==> src/rtl/dense_layer_seq.sv <==
// rtl/dense_layer_seq.sv - time-multiplexed dense layer sequencer with one shared MAC
// Optional build macro: DENSE_SEQ_SATURATE_EN (clamp results instead of wrapping)
module dense_layer_seq #(
  parameter int B     = 2,
  parameter int M     = 3,
  parameter int N     = 4,
  parameter int WIDTH = 32,
  parameter int FRAC  = 16,
  localparam int WAW  = (M * N > 1) ? $clog2(M * N) : 1,
  localparam int XAW  = (B * N > 1) ? $clog2(B * N) : 1,
  localparam int BAW  = (M > 1) ? $clog2(M) : 1,
  localparam int RAW  = (B * M > 1) ? $clog2(B * M) : 1
) (
  input  logic             clk,
  input  logic             rst_n,
  input  logic             start,
  output logic             busy,
  output logic             done,
  output logic             w_re,
  output logic [WAW-1:0]   w_addr,
  input  logic [WIDTH-1:0] w_rdata,
  output logic             x_re,
  output logic [XAW-1:0]   x_addr,
  input  logic [WIDTH-1:0] x_rdata,
  output logic             b_re,
  output logic [BAW-1:0]   b_addr,
  input  logic [WIDTH-1:0] b_rdata,
  output logic             res_we,
  output logic [RAW-1:0]   res_addr,
  output logic [WIDTH-1:0] res_wdata
);

  localparam int BW = (B > 1) ? $clog2(B) : 1;
  localparam int MW = (M > 1) ? $clog2(M) : 1;
  localparam int NW = (N > 1) ? $clog2(N) : 1;
  localparam int AW = 2 * WIDTH;

  typedef enum logic [2:0] {IDLE, RUN, DRAIN, WRITE, DONE} state_t;

  state_t state, state_nxt;

  logic [BW-1:0] b_cnt, b_nxt;
  logic [MW-1:0] m_cnt, m_nxt;
  logic [NW-1:0] n_cnt, n_nxt;

  logic signed [AW-1:0]  acc;
  logic        [WIDTH-1:0] bias_q;
  logic                  prod_vld;
  logic                  bias_vld;

  logic signed [AW-1:0] w_ext;
  logic signed [AW-1:0] x_ext;
  logic signed [AW-1:0] prod;
  logic signed [AW-1:0] bias_ext;
  logic signed [AW-1:0] sum;
  logic signed [AW-1:0] sum_sh;
  logic [WIDTH-1:0]     res_val;

  // Full-width signed product of the SRAM words returned this cycle
  assign w_ext = {{WIDTH{w_rdata[WIDTH-1]}}, w_rdata};
  assign x_ext = {{WIDTH{x_rdata[WIDTH-1]}}, x_rdata};
  assign prod  = w_ext * x_ext;

  // Bias is aligned to the product's Q(2*FRAC) point, then the sum is floored back to Q(FRAC)
  assign bias_ext = {{WIDTH{bias_q[WIDTH-1]}}, bias_q};
  assign sum      = acc + (bias_ext <<< FRAC);
  assign sum_sh   = sum >>> FRAC;

`ifdef DENSE_SEQ_SATURATE_EN
  localparam logic signed [AW-1:0] SAT_MAX = {{(WIDTH + 1){1'b0}}, {(WIDTH - 1){1'b1}}};
  localparam logic signed [AW-1:0] SAT_MIN = {{(WIDTH + 1){1'b1}}, {(WIDTH - 1){1'b0}}};

  // Clamp the full-precision result into the signed WIDTH range
  always_comb begin
    res_val = sum_sh[WIDTH-1:0];
    if (sum_sh > SAT_MAX) begin
      res_val = SAT_MAX[WIDTH-1:0];
    end else if (sum_sh < SAT_MIN) begin
      res_val = SAT_MIN[WIDTH-1:0];
    end
  end
`else
  logic sat_unused;

  // Wrap: only the low WIDTH bits of the shifted sum reach the result buffer
  assign res_val    = sum_sh[WIDTH-1:0];
  assign sat_unused = ^sum_sh[AW-1:WIDTH];
`endif

  // State and loop counter registers
  always_ff @(posedge clk or negedge rst_n) begin
    if (!rst_n) begin
      state <= IDLE;
      b_cnt <= '0;
      m_cnt <= '0;
      n_cnt <= '0;
    end else begin
      state <= state_nxt;
      b_cnt <= b_nxt;
      m_cnt <= m_nxt;
      n_cnt <= n_nxt;
    end
  end

  // Next-state and counter sequencing: N reads per element, then drain and write
  always_comb begin
    state_nxt = state;
    b_nxt     = b_cnt;
    m_nxt     = m_cnt;
    n_nxt     = n_cnt;
    case (state)
      IDLE: begin
        if (start) begin
          state_nxt = RUN;
          b_nxt     = '0;
          m_nxt     = '0;
          n_nxt     = '0;
        end
      end
      RUN: begin
        if (n_cnt == NW'(N - 1)) begin
          n_nxt     = '0;
          state_nxt = DRAIN;
        end else begin
          n_nxt = n_cnt + 1'b1;
        end
      end
      DRAIN: begin
        state_nxt = WRITE;
      end
      WRITE: begin
        if (m_cnt != MW'(M - 1)) begin
          m_nxt     = m_cnt + 1'b1;
          state_nxt = RUN;
        end else begin
          m_nxt = '0;
          if (b_cnt != BW'(B - 1)) begin
            b_nxt     = b_cnt + 1'b1;
            state_nxt = RUN;
          end else begin
            b_nxt     = '0;
            state_nxt = DONE;
          end
        end
      end
      DONE: begin
        state_nxt = IDLE;
      end
      default: begin
        state_nxt = IDLE;
      end
    endcase
  end

  // SRAM read strobes, result write and status, all decoded from the current state
  always_comb begin
    busy      = (state != IDLE);
    done      = (state == DONE);
    w_re      = 1'b0;
    x_re      = 1'b0;
    b_re      = 1'b0;
    w_addr    = '0;
    x_addr    = '0;
    b_addr    = '0;
    res_we    = 1'b0;
    res_addr  = '0;
    res_wdata = '0;
    if (state == RUN) begin
      w_re   = 1'b1;
      x_re   = 1'b1;
      w_addr = WAW'(int'(m_cnt) * N + int'(n_cnt));
      x_addr = XAW'(int'(b_cnt) * N + int'(n_cnt));
      if (n_cnt == '0) begin
        b_re   = 1'b1;
        b_addr = BAW'(m_cnt);
      end
    end
    if (state == WRITE) begin
      res_we    = 1'b1;
      res_addr  = RAW'(int'(b_cnt) * M + int'(m_cnt));
      res_wdata = res_val;
    end
  end

  // Track which SRAM reads return data this cycle (one-cycle read latency)
  always_ff @(posedge clk or negedge rst_n) begin
    if (!rst_n) begin
      prod_vld <= 1'b0;
      bias_vld <= 1'b0;
    end else begin
      prod_vld <= (state == RUN);
      bias_vld <= b_re;
    end
  end

  // Capture the bias word in the cycle it comes back from the SRAM
  always_ff @(posedge clk or negedge rst_n) begin
    if (!rst_n) begin
      bias_q <= '0;
    end else if (bias_vld) begin
      bias_q <= b_rdata;
    end
  end

  // Shared accumulator: cleared at pass start and after every write, wraps at 2*WIDTH
  always_ff @(posedge clk or negedge rst_n) begin
    if (!rst_n) begin
      acc <= '0;
    end else if ((state == IDLE && start) || state == WRITE) begin
      acc <= '0;
    end else if (prod_vld) begin
      acc <= acc + prod;
    end
  end

endmodule

==> config.mk <==
export PLATFORM = asap7
export DESIGN_NAME = dense_layer_seq
export DESIGN_NICKNAME = d
export VERILOG_FILES = /design/src/rtl/dense_layer_seq.sv
export SDC_FILE = /design/constraint.sdc
export NUM_CORES = 2
export LEC_CHECK = 0
export BUFFER_PORTS_ARGS = -buffer_cell BUFx2_ASAP7_75t_R
export CAP_MARGIN = 40
export CELL_PAD_IN_SITES_DETAIL_PLACEMENT = 0
export CELL_PAD_IN_SITES_GLOBAL_PLACEMENT = 1
export CORE_AREA = 0.5 0.5 40.9 37
export CORNER = BC
export CTS_CLUSTER_DIAMETER = 30
export DETAILED_ROUTE_END_ITERATION = 16
export DIE_AREA = 0 0 41.4 37.5
export MAX_ROUTING_LAYER = M5
export PLACE_DENSITY = 0.63
export SLEW_MARGIN = 20
export SYNTH_ARGS = -nofsm -noshare
export SYNTH_HDL_FRONTEND = slang
export SYNTH_SLANG_ARGS = --single-unit
==> constraint.sdc <==
# times in ps, capacitances in fF
create_clock -name clk -period 1470 [get_ports clk]
set_clock_uncertainty 20 [all_clocks]
set_input_delay 73.5 -clock clk [delete_from_list [all_inputs] [get_ports clk]]
set_output_delay 73.5 -clock clk [all_outputs]
set_load 2 [all_outputs]
* Word-level counts from Yosys, hierarchy flattened
Cells that the tools add are included.
** Storage, ports and cells
- Flip-flop bits (word level) :: 106
- Bits in latches :: 0
- Bits in writable memories :: 0
- Bits in read-only memories :: 0
- Input port bits :: 99
- Output and inout port bits :: 50
- Memories kept :: 0
** Operators by class
- $add $sub $neg :: 8
- Multiply operators :: 2
- Div/mod/pow operators :: 0
- $lt $le $gt $ge :: 0
- Eq/ne operators :: 9
- Shift operators :: 0
- Muxes and demuxes :: 26
- Bitwise logic cells :: 0
- Reduce and logical (&&, ||, !) cells :: 12
** Operator list (count)
- $mux W64 :: 2
- $add A64 B64 Y64 :: 1
- $mul A32 B32 Y64 :: 1
- $add A48 B48 Y48 :: 1
- $mux W32 :: 1
- $mux W3 :: 6
- $pmux W3 S4 :: 1
- $mux W2 :: 5
- $ne A2 B2 Y1 const B :: 4
- $pmux W2 S2 :: 2
- $mux W1 :: 7
- $add A3 B2 Y3 :: 2
- $eq A3 B2 Y1 const B :: 2
- $reduce_and A2 Y1 :: 3
- $reduce_bool A2 Y1 :: 3
- $add A2 B1 Y2 const B :: 2
- $add A4 B2 Y4 :: 1
- $mux W4 :: 1
- $eq A3 B1 Y1 const B :: 1
- $eq A3 B3 Y1 const B :: 1
- $logic_not A3 Y1 :: 1
- $mul A1 B2 Y3 const B :: 1
- $reduce_and A3 Y1 :: 1
- $reduce_bool A3 Y1 :: 1
- 6 further kinds :: 6

* Longest topological paths before layout
- Depth after elaboration :: 4
- Mapped depth :: 33
- Depth with buffers taken out :: 29

* Least setup slack after synthesis
No wires, ideal clock.
- Path type :: in2reg
- From :: input w_rdata[1]
- To :: register acc[43]
- Library setup time :: 15.7 ps
- Data arrival time :: 844.1 ps
- Data required time :: 1434.3 ps
- Path slack :: 590.3 ps
- Stages :: 33
- Path through :: BUFx2 > BUFx2 > BUFx2 > BUFx2 > NAND2x1 > XOR2x2 > XOR2x2 > FAx1 > FAx1 > OR3x1 > AOI21x1 > AO21x1 > AO32x1 > XOR2x2 > XOR2x2 > MAJx2 > INVx1 > MAJx2 > NOR2x1 > FAx1 > INVx1 > FAx1 > MAJx2 > AOI211x1 > AO21x2 > AO21x2 > AO221x2 > AO21x1 > AO32x2 > AO221x2 > AO21x1 > XNOR2x1 > OAI22x1
** Between the ends
- Word-level cells in the longest chain between the ends :: 4
** RTL lines
- start, declared :: line 21 : input logic [WIDTH-1:0] w_rdata,
- $mul A32 B32 Y64 :: line 62 : assign prod = w_ext * x_ext;
- $add A64 B64 Y64 :: line 212 : acc <= acc + prod;
- $mux W64 :: line 211 : end else if (prod_vld) begin
- $mux W64 :: line 209 : end else if ((state == IDLE && start) || state == WRITE) begin
- end signal, assigned :: line 212
- end, declared :: line 46 : logic signed [AW-1:0] acc;
Every way passes these cells. The select of a mux whose other input is x is not followed.
A chain may end at the register's enable or synchronous reset.

* Worst setup path in the final report
- From :: input x_rdata[1]
- To :: register acc[43]
** Between the ends
- Word-level cells in the longest chain between the ends :: 4
** RTL lines
- start, declared :: line 24 : input logic [WIDTH-1:0] x_rdata,
- $mul A32 B32 Y64 :: line 62
- $add A64 B64 Y64 :: line 212
- $mux W64 :: line 211
- $mux W64 :: line 209
Every way passes these cells. The select of a mux whose other input is x is not followed.

==> summary.txt <==
Status
  • Status: finished clean

Cells and area
  • Area Growth Syn to Fin: 2.11%
  • ANT cells: 0
  • Layout net count: 5637
  • Filler instances: 7830
  • Share of cells above drive strength 1: 35.8%

Clock network
  • Clk slew on worst S/H paths: 16 ps
  • CTS tree: done
  • CTS Buf Count: 9
  • # Post-CTS Setup Buffers: 0
  • Worst skew pair latency: 45 ps
  • CTS H-tree lvls: 3
  • Resized cells post-CTS: 0
  • Hold buffers post-CTS: 0
  • CTS Sinks: 90
  • CTS Buffer Depth: 2
  • Root buf cell: BUFx8

Global routing
  • GRT Residual Overflow: 0
  • First-pass GRT wire length: 19000 um
  • Number of global-route vias before repair: 33400
  • Total track usage: 12.7%
  • Largest net degree at the start of global routing: 47

Detailed routing
  • Antenna viol nets, final: 0
  • Drt pass-1 iters: 4
  • DRT iter0 DRCs: 456
  • DR vias: 33600
  • # DRC: 0
  • WL per Instance: 2.40 um
  • Vias per cell: 6.69
  • Drt total wl: 12100 um

Placed design
  • # port buffers: 148
  • HPWL Detailed: 9870 um
  • Routability cong.: 0.631
  • Worst slack, placed: 528 ps

STA
  • Final setup violation count: 0
  • Slew Limit Fails: 0
  • Final Hold Viols: 0
  • WHS: 16.9 ps
  • Max Clock Freq: 1110 MHz
  • Tmin final: 898 ps
  • Worst Max-Slew Pin Slew: 245 ps
  • Rel. slew slack: 23.5%
  • Fin Setup TNS: 0 ps
  • Setup ws final: 572 ps
  • Crit share post-route: 61.1%
  • RSZ-0062 raised after global routing: no

Min path
  • Hold_sp: b_rdata[5]
  • Worst min-delay path class: input pin to flop

Die
  • Die Y: 37.5 um
  • I/O pins: 149
  • Width of the die: 41.4 um
  • Core box area: 1470 um^2
  • Initial Util: 34.6%
  • DIE AREA: 1550 um^2
  • # rows: 135

Synth
  • Main combinational cell family by area after synthesis: adder cells
  • Cell taking the most area after synthesis: FAx1
  • Synth cell count leaders: INVx1, AND2x2, FAx1
  • Synth warn: 1
  • Xor and xnor fraction of the mapped netlist area: 11.6%
  • Synth top area share: 34.3%
  • Gate Count Post-Synth: 4661
  • Seq/Total Area, Yosys: 6.70%
  • Main area contributors after synthesis: FAx1, AND2x2, INVx1
  • FFs w/ async S/R, synth: 100%
  • Fraction of the mapped netlist area in compound gates: 7.12%
  • Primary FF master, synth: DFFASRHQNx1
  • Post-synthesis register bit count: 90
  • Simple-gate share of the synthesized area: 23.0%
  • Adder and majority cell fraction of the synthesized area: 36.2%
  • Post-synth cell types: 41
  • Top-count cell post-synth: INVx1
  • Post-synthesis cell area: 509 um^2
  • Syn avg cell area: 0.109 um^2

Critical path
  • Worst EP required: 1478 ps
  • Max incr delay on CP: 50 ps
  • Critical Path Most Common Cell: FAx1
  • Worst Path Max Fanout: 34
  • Setup crit end kind: flop
  • CP Data Arrival Time: 906 ps
  • Worst Setup Path Type: input pin to flop
  • Reg2reg start: acc[9]
  • Startpoint types: input pin
  • Setup crit start: x_rdata[1]
  • CP max stage cell: FAx1

Job
  • Max-Cap Viols: 0
-- critical path, delay by kind of cell --
kind	cells	cell delay, ps
AO/OA/AOI/OAI	9	216
XOR/XNOR	2	42
adder cells (fa/ha/maj)	9	332
AND/OR/NAND/NOR	3	98
buffers and inverters	6	120
-- area by class of cell --
cell class	instances	area (um^2)	area share [%]
Multi-Input combinational cell	2946	397	76.3
Inverter	1382	60.5	11.6
Sequential cell	90	34.1	6.56
Timing Repair Buffer	164	12.4	2.39
Tap cell	338	9.86	1.89
Tie cell	90	3.94	0.757
Clock buffer	15	2.27	0.437
Clock inverter	1	0.0875	0.0168
-- final timing paths --
kind / cells after the start / slack, ps / to
setup / recovery: 29 / 572 / acc[43]
hold / removal: 3 / 17 / bias_q[5]
setup reg to reg: 27 / 654 / acc[43]
hold reg to reg: 1 / 21 / bias_q[31]
max in group asynchronous: 2 / 1302 / bias_q[7]
min in group asynchronous: 1 / 21 / bias_q[27]
-- cell usage in the layout, fill, tap and decap left out, drive strengths merged, types with 3 or more instances in the layout --
| cell type | count |
|---|---|
| AND3 | 48 |
| AND2 | 891 |
| AOI21 | 20 |
| OA31 | 6 |
| AO32 | 11 |
| OAI22 | 27 |
| OA22 | 14 |
| DFFASRHQN | 90 |
| OA21 | 60 |
| NAND2 | 199 |
| OAI21 | 72 |
| XNOR2 | 201 |
| OR2 | 49 |
| OA211 | 29 |
| FA | 855 |
| OR4 | 3 |
| XOR2 | 167 |
| INV | 1383 |
| NOR2 | 85 |
| MAJ | 74 |
| OR3 | 59 |
| BUF | 179 |
| AO21 | 52 |
| OA222 | 4 |
| AO22 | 9 |
| TIEHI | 90 |
-- metrics by stage --
step / utilization (%) / cell area [um^2] / std cells
finish: 35.4 / 520 / 5026
global route: 35.4 / 520 / 5026
CTS: 35.4 / 520 / 5026
detailed placement: 35.2 / 518 / 5010
global placement: 35.2 / 517 / 5007
floorplan: - / 513 / 4750
-- state kept, by name, indices dropped and copies added, names as in the netlist --
register / cells
acc: 48
b_cnt: 1
bias_q: 32
bias_vld: 1
m_cnt: 2
n_cnt: 2
prod_vld: 1
state: 3
-- routing by layer --
layer	part of all wire, %	routed length (um)	global-route usage (%)
M6	0	0	-
M3	53	6340	20.9
M4	5.3	643	1.05
M2	40	4840	24.0
M5	2.0	245	1.18
M7	0	0	-
-- kinds of logic (layout without fill, tap and decap cells) --
| kind of cell | after synthesis | count (layout) |
|---|---|---|
| compound gates | 310 | 310 |
| xor+xnor | 368 | 368 |
| fa+ha+maj | 929 | 929 |
| buf+inv | 1624 | 1562 |
| flops | 90 | 90 |
| other cells | 1 | 90 |
| simple gates | 1339 | 1339 |
Power is left out: the tool's default activity adds up to more than one toggle a clock period on the data nets, which glitch-free logic cannot reach.
